### src/rtl/load_store_aligner.sv
// Load/store aligner: turns byte/half/word requests into word-aligned, byte-enabled storage beats.
// Define MISALIGNED_SPLIT_EN to split word-crossing accesses into two beats; otherwise they are rejected.
module load_store_aligner #(
  parameter int ADRESS_SIZE = 32
) (
  input  logic                   clk,
  input  logic                   reset,
  input  logic                   ReqValid,
  output logic                   ReqReady,
  input  logic                   ReqWrite,
  input  logic [1:0]             ReqSize,
  input  logic                   ReqUnsigned,
  input  logic [ADRESS_SIZE-1:0] ReqAdress,
  input  logic [31:0]            ReqData,
  output logic                   MemEn,
  output logic                   WriteEnable,
  output logic [3:0]             ByteEn,
  output logic [ADRESS_SIZE-1:0] MemoryAdress,
  output logic [31:0]            InputData,
  input  logic [31:0]            MemData,
  output logic                   RespValid,
  output logic [31:0]            RespData,
  output logic                   RespError
);

  typedef enum logic [1:0] {IDLE, BEAT0, BEAT1, DONE} state_t;

  function automatic logic [7:0] lane_mask(input logic [1:0] size, input logic [1:0] off);
    logic [7:0] base;
    case (size)
      2'b00:   base = 8'h01;
      2'b01:   base = 8'h03;
      default: base = 8'h0F;
    endcase
    return base << off;
  endfunction

  function automatic logic [31:0] lane_bits(input logic [3:0] be);
    return {{8{be[3]}}, {8{be[2]}}, {8{be[1]}}, {8{be[0]}}};
  endfunction

  function automatic logic [31:0] extend(input logic [31:0] r, input logic [1:0] size,
                                         input logic uns);
    case (size)
      2'b00:   return uns ? {24'h0, r[7:0]} : {{24{r[7]}}, r[7:0]};
      2'b01:   return uns ? {16'h0, r[15:0]} : {{16{r[15]}}, r[15:0]};
      default: return r;
    endcase
  endfunction

  state_t                   state_q, state_d;
  logic                     write_q, write_d, uns_q, uns_d;
  logic [1:0]               size_q, size_d;
  logic [ADRESS_SIZE-1:0]   addr_q, addr_d;
  logic [31:0]              data_q, data_d, lo_q, lo_d;
  logic                     mem_en_q, mem_en_d, we_q, we_d;
  logic [3:0]               be_q, be_d;
  logic [ADRESS_SIZE-1:0]   maddr_q, maddr_d;
  logic [31:0]              wdata_q, wdata_d;
  logic                     resp_valid_q, resp_valid_d, resp_err_q, resp_err_d;
  logic [31:0]              resp_data_q, resp_data_d;

  // Lane math runs on the incoming request in IDLE and on the latched request afterwards.
  logic                     idle;
  logic [1:0]               src_size, src_off;
  logic [ADRESS_SIZE-1:0]   src_addr, src_base;
  logic [31:0]              src_data;
  logic [7:0]               src_mask;
  logic [63:0]              src_shift;
  logic                     crosses;
  logic [63:0]              ld_word;
  logic [31:0]              ld_shift, ld_result;

  assign idle      = (state_q == IDLE);
  assign src_addr  = idle ? ReqAdress : addr_q;
  assign src_size  = idle ? ReqSize : size_q;
  assign src_data  = idle ? ReqData : data_q;
  assign src_off   = src_addr[1:0];
  assign src_base  = {src_addr[ADRESS_SIZE-1:2], 2'b00};
  assign src_mask  = lane_mask(src_size, src_off);
  assign src_shift = {32'h0, src_data} << {src_off, 3'b000};
  assign crosses   = |src_mask[7:4];

  assign ld_word   = (state_q == BEAT1) ? {MemData, lo_q} : {32'h0, MemData};
  assign ld_shift  = 32'(ld_word >> {addr_q[1:0], 3'b000});
  assign ld_result = write_q ? 32'h0 : extend(ld_shift, size_q, uns_q);

  always_comb begin
    state_d      = state_q;
    write_d      = write_q;
    uns_d        = uns_q;
    size_d       = size_q;
    addr_d       = addr_q;
    data_d       = data_q;
    lo_d         = lo_q;
    mem_en_d     = 1'b0;
    we_d         = 1'b0;
    be_d         = 4'h0;
    maddr_d      = '0;
    wdata_d      = 32'h0;
    resp_valid_d = 1'b0;
    resp_data_d  = resp_data_q;
    resp_err_d   = resp_err_q;
    case (state_q)
      IDLE: begin
        if (ReqValid && ReqReady) begin
          state_d = BEAT0;
          write_d = ReqWrite;
          uns_d   = ReqUnsigned;
          size_d  = ReqSize;
          addr_d  = ReqAdress;
          data_d  = ReqData;
`ifdef MISALIGNED_SPLIT_EN
          mem_en_d = 1'b1;
`else
          mem_en_d = !crosses;
`endif
          if (mem_en_d) begin
            we_d    = ReqWrite;
            be_d    = src_mask[3:0];
            maddr_d = src_base;
            wdata_d = src_shift[31:0] & lane_bits(src_mask[3:0]);
          end
        end
      end
      BEAT0: begin
        lo_d = MemData;
`ifdef MISALIGNED_SPLIT_EN
        if (crosses) begin
          state_d  = BEAT1;
          mem_en_d = 1'b1;
          we_d     = write_q;
          be_d     = src_mask[7:4];
          maddr_d  = src_base + ADRESS_SIZE'(4);
          wdata_d  = src_shift[63:32] & lane_bits(src_mask[7:4]);
        end else begin
          state_d      = DONE;
          resp_valid_d = 1'b1;
          resp_err_d   = 1'b0;
          resp_data_d  = ld_result;
        end
`else
        state_d      = DONE;
        resp_valid_d = 1'b1;
        resp_err_d   = crosses;
        resp_data_d  = crosses ? 32'h0 : ld_result;
`endif
      end
      BEAT1: begin
        state_d      = DONE;
        resp_valid_d = 1'b1;
        resp_err_d   = 1'b0;
        resp_data_d  = ld_result;
      end
      default: state_d = IDLE;
    endcase
  end

  always_ff @(posedge clk or negedge reset) begin
    if (!reset) begin
      state_q      <= IDLE;
      mem_en_q     <= 1'b0;
      we_q         <= 1'b0;
      be_q         <= 4'h0;
      maddr_q      <= '0;
      wdata_q      <= 32'h0;
      resp_valid_q <= 1'b0;
      resp_data_q  <= 32'h0;
      resp_err_q   <= 1'b0;
    end else begin
      state_q      <= state_d;
      mem_en_q     <= mem_en_d;
      we_q         <= we_d;
      be_q         <= be_d;
      maddr_q      <= maddr_d;
      wdata_q      <= wdata_d;
      resp_valid_q <= resp_valid_d;
      resp_data_q  <= resp_data_d;
      resp_err_q   <= resp_err_d;
    end
  end

  // Request latch and first load word; only meaningful once the FSM has left IDLE.
  always_ff @(posedge clk) begin
    write_q <= write_d;
    uns_q   <= uns_d;
    size_q  <= size_d;
    addr_q  <= addr_d;
    data_q  <= data_d;
    lo_q    <= lo_d;
  end

  assign ReqReady     = reset && idle;
  assign MemEn        = mem_en_q;
  assign WriteEnable  = we_q;
  assign ByteEn       = be_q;
  assign MemoryAdress = maddr_q;
  assign InputData    = wdata_q;
  assign RespValid    = resp_valid_q;
  assign RespData     = resp_data_q;
  assign RespError    = resp_err_q;

endmodule

### config.mk
export PLATFORM = ihp-sg13g2
export DESIGN_NAME = load_store_aligner
export DESIGN_NICKNAME = d
export VERILOG_FILES = /design/src/rtl/load_store_aligner.sv
export SDC_FILE = /design/constraint.sdc
export NUM_CORES = 1
export LEC_CHECK = 0
export ABC_AREA = 1
export BUFFER_PORTS_ARGS = -buffer_cell sg13g2_buf_2
export CAP_MARGIN = 10
export CORE_MARGIN = 20
export CORE_UTILIZATION = 45
export CTS_CLUSTER_DIAMETER = 120
export DETAILED_ROUTE_END_ITERATION = 10
export PLACE_DENSITY = 0.65
export SLEW_MARGIN = 20
export SYNTH_ARGS = -nofsm -noshare
export SYNTH_HDL_FRONTEND = slang
export SYNTH_SLANG_ARGS = --single-unit
### constraint.sdc
create_clock -name clk -period 1.6 [get_ports clk]
set_input_delay 0.08 -clock clk [delete_from_list [all_inputs] [get_ports clk]]
set_output_delay 0.08 -clock clk [all_outputs]
set_load 0.02 [all_outputs]
==> flow_metrics.py, run 1 <==
metrics = {
    "setup_path": {
        "crit_required_ps": 1750,
        "cp.arrival_ps": 1650,
        "cp-startpoint": "state_q[0]$_DFFE_PN0P_",
        "timing.critical_path.mode_cell": "nor2_2",
        "r2r_slack_ps": 100,
        "worstSetupPathType": "flop to flop",
        "crit_path_max_incr_delay_ps": 200,
        "r2r-end": "InputData[13]$_DFF_PN0_",
        "cp-start-kind": "flop",
        "rr_startpoint": "state_q[0]$_DFFE_PN0P_",
        "critical_path.cell_chain": "nor2_2 -> buf_1 -> nor2_2 -> a21oi_2 -> o21ai_1 -> nand2_2 -> inv_4 -> nor2_2 -> nand2_2 -> buf_4 -> nor3_1",
        "critPathCaptureType": "flop",
        "critPathTopFamily": "simple AND/OR/NAND/NOR gates",
        "cp_slowest_cell": "dfrbpq_1",
        "r2r_cells": 11,
        "cp_max_fo": 8,
        "cp_num_buf_inv": 3,
    },
    "sta": {
        "fin_skew_ps": 9.86,
        "slew_viol_final": 0,
        "hold-worst-slack_ps": 27.0,
        "max_freq_ghz": 0.666,
        "setup_slack_ps": 98.6,
        "setup_viol": 0,
        "worst_pin_slew_ps": 249,
        "rsz0062_at_grt": "yes",
        "slew_headroom_pct": 90.1,
        "finalHoldViolations": 0,
        "drv_fanout": 0,
        "timing.final.crit_period_ps": 1500,
        "post-route-period-util_pct": 93.8,
    },
    "placement": {
        "placed_cells": 1599,
        "io_buffers": 205,
        "dpl_cell_area_sq_um": 21800,
        "dp_hpwl_um": 33500,
        "dpl_worst_slack_ps": 30.0,
        "place_congestion": 0.550,
    },
    "logic_synthesis": {
        "seq_area_frac_synth_pct": 53.1,
        "synth_compound_area_share_pct": 10.6,
        "synth_cell_types": 27,
        "synth_comb_area_leader": "simple AND/OR/NAND/NOR gates",
        "synth_cells": 1218,
        "syn_area_per_cell_sq_um": 15.4,
        "yosysWarnings": 1,
        "synth-simple-area-share_pct": 24.5,
        "syn_area_sq_um": 18800,
        "synthTopCellsByCount": "nand2_1, dfrbpq_1, o21ai_1",
        "synth_seq_cells": 204,
        "synth-xor-area-share_pct": 0,
        "synthFlopType": "dfrbpq_1",
        "ys_top_cells_by_area": "dfrbpq_1, nand2_1, o21ai_1, mux2_1, nor2_1",
        "synth_most_common_cell": "nand2_1",
        "muxShareOfSynthArea_pct": 4.63,
        "synth_top_cell_area_share_pct": 53.1,
        "yosys.area.top_type": "dfrbpq_1",
    },
    "layout": {
        "final_util_pct": 61.0,
        "drive_gt1_share_pct": 17.4,
        "instances_no_fill": 1737,
        "area_delta_synth_final_pct": 32.6,
        "n_fill_cell": 2136,
        "fin_nets": 1839,
        "final_cell_area_sq_um": 24900,
        "antenna_cells": 0,
    },
    "worst_hold_path": {
        "whs_path_depth": 3,
        "hold_path_end": "lo_q[12]$_DFFE_PP_",
        "min_from": "MemData[12]",
        "worstHoldPathType": "primary input to flop",
    },
    "pwr": {
        "p_int_mw": 15.1,
        "switchingPower_mw": 6.72,
        "peakVddDrop_mv": 19.7,
        "p_per_area_nw_per_um2": 875,
        "p_leak_nw": 1170,
        "clockPowerShare_pct": 19.5,
        "power_frac_comb_pct": 35.8,
        "seq_power_share_pct": 44.7,
        "switching_share_pct": 30.8,
    },
    "clock_tree": {
        "cts_made_buffers": 31,
        "cts_tree": "done",
        "clock_path_buffers": 3,
        "clk_pin_slew_ps": 30,
        "cts-root-buf": "buf_8",
        "cts_sinks": 204,
        "insertion_delay_ps": 310,
        "htree_levels": 2,
    },
    "drt": {
        "ant_nets": 0,
        "drc_errors": 0,
        "via_per_inst": 5.48,
        "dr_wl_metal3_um": 21100,
        "dr_total_vias": 9514,
        "wirelength_um": 43500,
        "firstDrtPassIters": 5,
        "drtIter0Drc": 498,
        "wl_per_cell_um": 25.1,
        "wl_metal2_um": 21100,
        "dr_wl_metal4_um": 1270,
    },
    "outcome": {
        "status": "complete, no violations",
    },
    "job": {
        "cap_viol_max_count": 0,
    },
    "floorplanning": {
        "core_area_sq_um": 40900,
        "ioPinCount": 208,
        "fp-row-count": 53,
        "start_util_pct": 46.0,
        "die_y_um": 244,
        "num_tap_cells": 0,
        "die_w_um": 244,
        "die_area_sq_um": 59800,
    },
    "global_routing": {
        "grt_pass1_wl_um": 65500,
        "antenna_found_initial": 0,
        "grt_start_max_net_pins": 9,
        "first_global_vias": 9795,
        "overflow": 0,
        "gr-usage-all-layers_pct": 9.47,
    },
}
layout make-up:
cell class | instances | area (sq um) | area share, %
flip-flops and latches | 204 | 9990 | 40.1
multi-input cells | 848 | 7490 | 30.0
repair buffers | 471 | 4870 | 19.5
clock buffers | 33 | 1390 | 5.57
tie cells | 102 | 740 | 2.97
inverters | 78 | 452 | 1.81
clock inverters | 1 | 10.9 | 0.0437
state kept, by name, indices dropped and copies added (netlist names):
signal        cells
InputData        32
RespData         32
addr_q           32
data_q           32
lo_q             32
MemoryAdress     30
ByteEn            4
size_q            2
state_q           2
MemEn             1
RespError         1
RespValid         1
WriteEnable       1
uns_q             1
write_q           1
metal layers:
layer | vias up | global-route usage [%] | share of wire, %
Metal1 | 5039 | - | -
Metal2 | 4284 | 21.7 | 49
Metal3 | 189 | 16.5 | 48
Metal4 | 2 | 0.155 | 2.9
Metal5 | - | 0 | 0.034
logic make-up after synthesis:
logic type	count (synthesis)
DFF	204
muxes	48
other	2
and+or+nand+nor	584
AOI/OAI and AO/OA	216
buffers and inverters	164
power groups by stage:
stage / Combinational, mW / Clock [mW] / Sequential, mW
final: 7.80 / 4.26 / 9.75
after global routing: 8.68 / 4.50 / 9.87
after CTS: 7.68 / 4.32 / 9.76
after detailed placement: 7.48 / 0 / 9.81
after global placement: 7.37 / 0 / 9.78
after floorplan: 5.07 / 0 / 9.89
layout by cell type (no fill, tap or decap), types with 3 or more instances in the layout:
cell type      count
buf_1            136
inv_4              5
dlygate4sd3_1     98
and2_1             3
nor3_1            14
nor3_2             9
inv_2              3
nand2_2            5
buf_16            28
nor2_2             7
nand2b_1          27
buf_8             12
buf_4              5
tiehi            100
dfrbpq_1         204
buf_2            225
a21oi_1           72
a22oi_1            8
nand2_1          316
o21ai_1          134
nand3_1           85
nor2b_1            9
mux2_1            48
nor2_1           106
inv_1             71
repair_timing:
item,CTS,global route
hold endpoints to repair,100,0
resized for setup,0,16
setup buffers,0,6
endpoints found under the setup margin,0,85
hold buffers,98,0
worst reg2reg max path, delay by kind of cell (launching register included):
| family | cells | stage delay, ps |
|---|---|---|
| AND/OR/NAND/NOR | 6 | 640 |
| AO/OA/AOI/OAI | 2 | 220 |
| flip-flops | 1 | 200 |
| buffers and inverters | 3 | 280 |
stage by stage:
step / setup TNS [ps] / power, mW
after floorplan: 0 / 15.0
after global placement: 0 / 17.2
after detailed placement: 0 / 17.3
after CTS: 0 / 21.8
after global routing: -70.9 / 23.1
final: 0 / 21.8
worst max path at each step:
stage,end,depth (start not counted)
2_1_floorplan,InputData[24]$_DFF_PN0_,11
3_3_place_gp,InputData[6]$_DFF_PN0_,9
3_5_place_dp,RespData[11]$_DFFE_PN0P_,11
4_1_cts,InputData[27]$_DFF_PN0_,12
5_1_grt,InputData[13]$_DFF_PN0_,11
6_report,InputData[13]$_DFF_PN0_,11
No activity file was read; power rests on OpenSTA's default activity.
==> run 2: changes to the inputs <==
--- a/config.mk
+++ b/config.mk
@@ -10,6 +10,7 @@
 export CAP_MARGIN = 10
 export CORE_MARGIN = 20
 export CORE_UTILIZATION = 45
+export CTS_BUF_LIST = sg13g2_buf_4 sg13g2_buf_8
 export CTS_CLUSTER_DIAMETER = 120
 export DETAILED_ROUTE_END_ITERATION = 10
 export PLACE_DENSITY = 0.65
==> run 2 against run 1 <==
Non-clock buffer count shrank 32. Register-to-register slack is essentially flat. Count of clock-buffer cells in the layout is the same. Maximum frequency shrank 0.13%. Clock power shrank 34%. Clock skew grew 2.5 ps. Via count shrank 2.7%. Sequential power is essentially flat. Worst setup slack lost 2.0 ps. First-iteration DRC count shrank 4.6%. Critical path depth grew 1. Flip-flop and latch count is the same. Highest routed layer is now Metal4.
==> flow_metrics.py, run 2 (synthesis results as in run 1) <==
metrics = {
    "outcome": {
        "status": "complete, no violations",
    },
    "global_routing": {
        "grt_pass1_wl_um": 62700,
        "first_global_vias": 9562,
        "gr-usage-all-layers_pct": 9.05,
        "antenna_found_initial": 0,
        "grt_start_max_net_pins": 9,
        "overflow": 0,
    },
    "layout": {
        "layout_common_cells": "nand2_1, buf_2, dfrbpq_1",
        "regArea_sq_um": 9990,
        "area_delta_synth_final_pct": 26.8,
        "antenna_cells": 0,
        "multi_input_area_sq_um": 7520,
        "final_util_pct": 58.3,
        "fin_nets": 1807,
        "drive_gt1_share_pct": 18.0,
        "final_cell_area_sq_um": 23800,
        "n_fill_cell": 2230,
        "layout_commonest_cell": "nand2_1",
    },
    "setup_path": {
        "crit_path_end": "InputData[18]$_DFF_PN0_",
        "r2r_cells": 12,
        "worstSetupPathType": "flop to flop",
        "critical_path.cell_chain": "nor2_2 -> buf_1 -> nand2_1 -> o21ai_1 -> o21ai_1 -> nand2_2 -> inv_4 -> nor2_2 -> buf_1 -> nand2b_2 -> buf_1 -> nor2_1",
        "cp.arrival_ps": 1650,
        "r2r-end": "InputData[18]$_DFF_PN0_",
        "cp_num_buf_inv": 4,
        "rr_startpoint": "state_q[0]$_DFFE_PN0P_",
        "cp_slowest_cell": "dfrbpq_1",
        "cp-start-kind": "flop",
        "crit_required_ps": 1740,
        "crit_path_max_incr_delay_ps": 210,
        "timing.critical_path.mode_cell": "buf_1",
        "cp_max_fo": 7,
        "worst-path-stages": 12,
        "critPathTopFamily": "simple AND/OR/NAND/NOR gates",
        "r2r_slack_ps": 100,
        "cp-startpoint": "state_q[0]$_DFFE_PN0P_",
        "critPathCaptureType": "flop",
    },
    "floorplanning": {
        "fp-row-count": 53,
        "die_y_um": 244,
        "ioPinCount": 208,
        "die_w_um": 244,
        "die_area_sq_um": 59800,
        "start_util_pct": 46.0,
        "num_tap_cells": 0,
        "core_area_sq_um": 40900,
    },
    "clock_tree": {
        "insertion_delay_ps": 280,
        "htree_levels": 2,
        "clk_pin_slew_ps": 30,
        "cts-root-buf": "buf_8",
        "cts_tree": "done",
        "cts_made_buffers": 31,
        "clock_path_buffers": 3,
        "cts_sinks": 204,
    },
    "pwr": {
        "peakVddDrop_mv": 18.5,
        "p_leak_nw": 1210,
        "p_per_area_nw_per_um2": 850,
    },
    "drt": {
        "via_per_inst": 5.43,
        "wl_per_cell_um": 24.7,
        "drtIter0Drc": 475,
        "drc_errors": 0,
        "dr_wl_metal3_um": 20900,
        "ant_nets": 0,
        "firstDrtPassIters": 6,
        "dr_wl_metal4_um": 717,
        "wirelength_um": 42200,
        "dr_total_vias": 9259,
        "wl_metal2_um": 20600,
    },
    "job": {
        "cap_viol_max_count": 0,
    },
    "placement": {
        "dp_hpwl_um": 33500,
        "io_buffers": 205,
        "dpl_worst_slack_ps": 30.0,
        "place_congestion": 0.550,
        "dpl_cell_area_sq_um": 21800,
    },
    "sta": {
        "worst_pin_slew_ps": 232,
        "tns_ps": 0,
        "post-route-period-util_pct": 94.0,
        "slew_headroom_pct": 90.7,
        "drv_fanout": 0,
        "slew_viol_final": 0,
        "finalHoldViolations": 0,
        "fin_skew_ps": 12.4,
        "setup_viol": 0,
        "setup_slack_ps": 96.7,
        "max_freq_ghz": 0.665,
        "rsz0062_at_grt": "yes",
        "timing.final.crit_period_ps": 1500,
    },
    "worst_hold_path": {
        "worstHoldPathType": "primary input to flop",
    },
}
[run 2: changes by cell type in the layout (fill, tap and decap cells not counted), sizes merged]
cell | previous run | this run
buf | 406 | 405
dlygate4sd3 | 98 | 67
[run 2: layout make-up]
cell class              count  area share, %
multi-input cells         848           31.5
clock inverters             1         0.0457
repair buffers            439           18.3
tie cells                 102           3.10
inverters                  78           1.89
flip-flops and latches    204           41.9
clock buffers              33           3.26
[run 2: routing by layer]
| layer | global-route usage, % | part of all wire (%) |
|---|---|---|
| Metal5 | 0 | 0 |
| Metal3 | 16.3 | 50 |
| Metal4 | 0.147 | 1.7 |
| Metal2 | 20.1 | 49 |
[run 2: how the worst min path moves through the flow]
stage | endpoint | slack, ps | cells past startpoint | from
5_1_grt | lo_q[21]$_DFFE_PP_ | 2 | 2 | MemData[21]
2_1_floorplan | ByteEn[0]$_DFF_PN0_ | 180 | 0 | reset
6_report | lo_q[30]$_DFFE_PP_ | 10 | 2 | MemData[30]
4_1_cts | data_q[11]$_DFFE_PP_ | 0.5 | 2 | ReqData[11]
3_5_place_dp | addr_q[5]$_DFFE_PP_ | 270 | 3 | ReqAdress[5]
3_3_place_gp | lo_q[14]$_DFFE_PP_ | 270 | 3 | MemData[14]
[run 2: stage by stage]
| step | hold WS [ps] | instances | power [mW] |
|---|---|---|---|
| detailed placement | 272 | 1599 | 17.3 |
| global placement | 270 | 1598 | 17.2 |
| floorplan | 177 | 1318 | 15.0 |
| CTS | 0.514 | 1686 | 20.2 |
| finish | 14.2 | 1705 | 20.3 |
| global route | 1.64 | 1705 | 21.5 |
[run 2: where the power goes]
group | switching, mW | internal, mW | total, mW
registers | 0.509 | 9.23 | 9.73
logic | 4.69 | 3.04 | 7.73
clock network | 1.28 | 1.52 | 2.80
[run 2: timing repair]
item                                    CTS  global route
setup buffers                             0             5
endpoints found under the setup margin    0            91
hold endpoints to repair                 54            14
resized for setup                         0            21
hold buffers                             53            14
==> run 3: changes to the inputs <==
--- a/config.mk
+++ b/config.mk
@@ -13,6 +13,7 @@
 export CTS_BUF_LIST = sg13g2_buf_4 sg13g2_buf_8
 export CTS_CLUSTER_DIAMETER = 120
 export DETAILED_ROUTE_END_ITERATION = 10
+export GPL_TIMING_DRIVEN = 0
 export PLACE_DENSITY = 0.65
 export SLEW_MARGIN = 20
 export SYNTH_ARGS = -nofsm -noshare
==> run 3 against run 2 <==
Clock power about the same. Final area increased by 4.2%. Global-route usage up 1.4 points. Worst hold slack better by 2.1 ps. Count of clock-buffer cells in the layout did not move. Non-clock buffer count grew 44. Routed wire length increased by 14%. Critical path type unchanged.
==> flow_metrics.py, run 3 (synthesis results as in run 1) <==
metrics = {
    "outcome": {
        "status": "complete, no violations",
    },
    "global_routing": {
        "overflow": 0,
        "grt_start_max_net_pins": 9,
        "grt_pass1_wl_um": 70700,
        "antenna_found_initial": 0,
        "first_global_vias": 10200,
        "gr-usage-all-layers_pct": 10.4,
    },
    "drt": {
        "dr_wl_metal4_um": 1560,
        "dr_wl_metal3_um": 23000,
        "wl_per_cell_um": 27.4,
        "firstDrtPassIters": 5,
        "drc_errors": 0,
        "ant_nets": 0,
        "drtIter0Drc": 468,
        "wirelength_um": 47900,
        "via_per_inst": 5.63,
        "dr_total_vias": 9843,
        "wl_metal2_um": 23400,
        "highest_layer": "Metal5",
    },
    "pwr": {
        "clockPowerShare_pct": 12.9,
        "power_frac_comb_pct": 42.3,
        "seq_power_share_pct": 44.8,
        "switching_share_pct": 32.7,
        "p_per_area_nw_per_um2": 875,
        "p_int_mw": 14.6,
        "power_mw": 21.7,
        "switchingPower_mw": 7.11,
        "peakVddDrop_mv": 22.3,
        "p_leak_nw": 1160,
    },
    "placement": {
        "dp_hpwl_um": 37800,
        "place_congestion": 0.547,
        "placed_cells": 1628,
        "dpl_worst_slack_ps": -862,
        "dpl_cell_area_sq_um": 22200,
        "io_buffers": 205,
    },
    "sta": {
        "finalHoldViolations": 0,
        "slew_viol_final": 0,
        "max_freq_ghz": 0.660,
        "tns_ps": 0,
        "fin_skew_ps": 9.89,
        "slew_headroom_pct": 89.9,
        "drv_fanout": 0,
        "hold-worst-slack_ps": 16.4,
        "setup_viol": 0,
        "post-route-period-util_pct": 94.7,
        "rsz0062_at_grt": "yes",
        "setup_slack_ps": 84.3,
        "timing.final.crit_period_ps": 1520,
        "worst_pin_slew_ps": 253,
    },
    "layout": {
        "final_cell_area_sq_um": 24900,
        "final_util_pct": 60.8,
        "fin_nets": 1851,
        "instances_no_fill": 1749,
        "n_fill_cell": 2218,
        "layout_common_cells": "nand2_1, buf_2, dfrbpq_1",
        "drive_gt1_share_pct": 21.9,
        "layout_commonest_cell": "nand2_1",
        "antenna_cells": 0,
        "area_delta_synth_final_pct": 32.1,
    },
    "setup_path": {
        "critical_path.cell_chain": "nor2_2 -> buf_16 -> buf_8 -> buf_16 -> o21ai_1 -> buf_4 -> buf_8 -> nor2_2 -> buf_8 -> a21oi_1 -> nand2b_1 -> buf_4 -> buf_8 -> nor2_1",
        "cp.arrival_ps": 1660,
        "r2r_slack_ps": 80,
        "r2r-end": "InputData[16]$_DFF_PN0_",
        "critPathCaptureType": "flop",
        "crit_required_ps": 1740,
        "cp-start-kind": "flop",
        "cp_max_fo": 8,
        "crit_path_max_incr_delay_ps": 200,
        "cp-startpoint": "state_q[1]$_DFFE_PN0P_",
        "cp_slowest_cell": "dfrbpq_2",
        "crit_path_end": "InputData[16]$_DFF_PN0_",
        "rr_startpoint": "state_q[1]$_DFFE_PN0P_",
        "timing.critical_path.mode_cell": "buf_8",
        "worstSetupPathType": "flop to flop",
        "r2r_cells": 14,
    },
    "floorplanning": {
        "core_area_sq_um": 40900,
        "die_y_um": 244,
        "fp-row-count": 53,
        "die_area_sq_um": 59800,
        "num_tap_cells": 0,
        "die_w_um": 244,
        "ioPinCount": 208,
        "start_util_pct": 46.0,
    },
    "worst_hold_path": {
        "worstHoldPathType": "primary input to flop",
    },
    "clock_tree": {
        "clock_path_buffers": 3,
        "cts_tree": "done",
        "insertion_delay_ps": 270,
        "cts_made_buffers": 31,
        "cts-root-buf": "buf_8",
        "cts_sinks": 204,
        "htree_levels": 2,
        "clk_pin_slew_ps": 30,
    },
    "job": {
        "cap_viol_max_count": 0,
    },
}
-- run 3: cell count changes in the layout (fill, tap and decap cells not counted), sizes merged --
cell         change
dlygate4sd3      +2
buf             +42
-- run 3: power by group through the flow --
stage	Combinational (mW)	Clock (mW)	Sequential (mW)
2_1_floorplan	5.07	0	9.89
3_3_place_gp	7.40	0	9.74
3_5_place_dp	8.00	0	9.79
4_1_cts	8.63	2.83	9.73
5_1_grt	10.1	3.02	9.85
6_report	9.20	2.81	9.74
-- run 3: metal layers --
metal   GRT usage (%)  vias to the layer above
Metal2           24.0                     4525
Metal5              0                        -
Metal3           18.1                      233
Metal1              -                     5081
Metal4          0.103                        4
-- run 3: repair_timing --
action,4_1_cts,5_1_grt
endpoints found under the hold margin,56,14
hold buffers,55,14
pin swaps,21,18
setup buffers,13,10
endpoints found under the setup margin,168,126
resized for setup,81,59
-- run 3: layout make-up --
type / instances / area [sq um] / area share, %
repair buffers: 399 / 4420 / 17.8
plain buffers: 84 / 918 / 3.69
clock buffers: 33 / 778 / 3.13
flip-flops and latches: 204 / 10000 / 40.2
inverters: 78 / 448 / 1.80
multi-input cells: 848 / 7540 / 30.3
tie cells: 102 / 740 / 2.98
clock inverters: 1 / 10.9 / 0.0438
-- run 3: critical path: cells and delay by family (launching register included) --
kind	cells	cell delay, ps
buffers and inverters	8	710
AND/OR/NAND/NOR	4	370
flip-flops	1	200
AO/OA/AOI/OAI	2	120
-- run 3: worst min path at each step --
| stage | startpoint | endpoint | slack [ps] | cells after the start |
|---|---|---|---|---|
| finish | ReqData[24] | data_q[24]$_DFFE_PP_ | 20 | 3 |
| global route | ReqSize[1] | size_q[1]$_DFFE_PP_ | -3 | 3 |
| CTS | MemData[26] | lo_q[26]$_DFFE_PP_ | 0.2 | 2 |
| detailed placement | ReqWrite | WriteEnable$_DFF_PN0_ | 270 | 3 |
| global placement | ReqWrite | WriteEnable$_DFF_PN0_ | 260 | 3 |
| floorplan | reset | ByteEn[0]$_DFF_PN0_ | 180 | 0 |
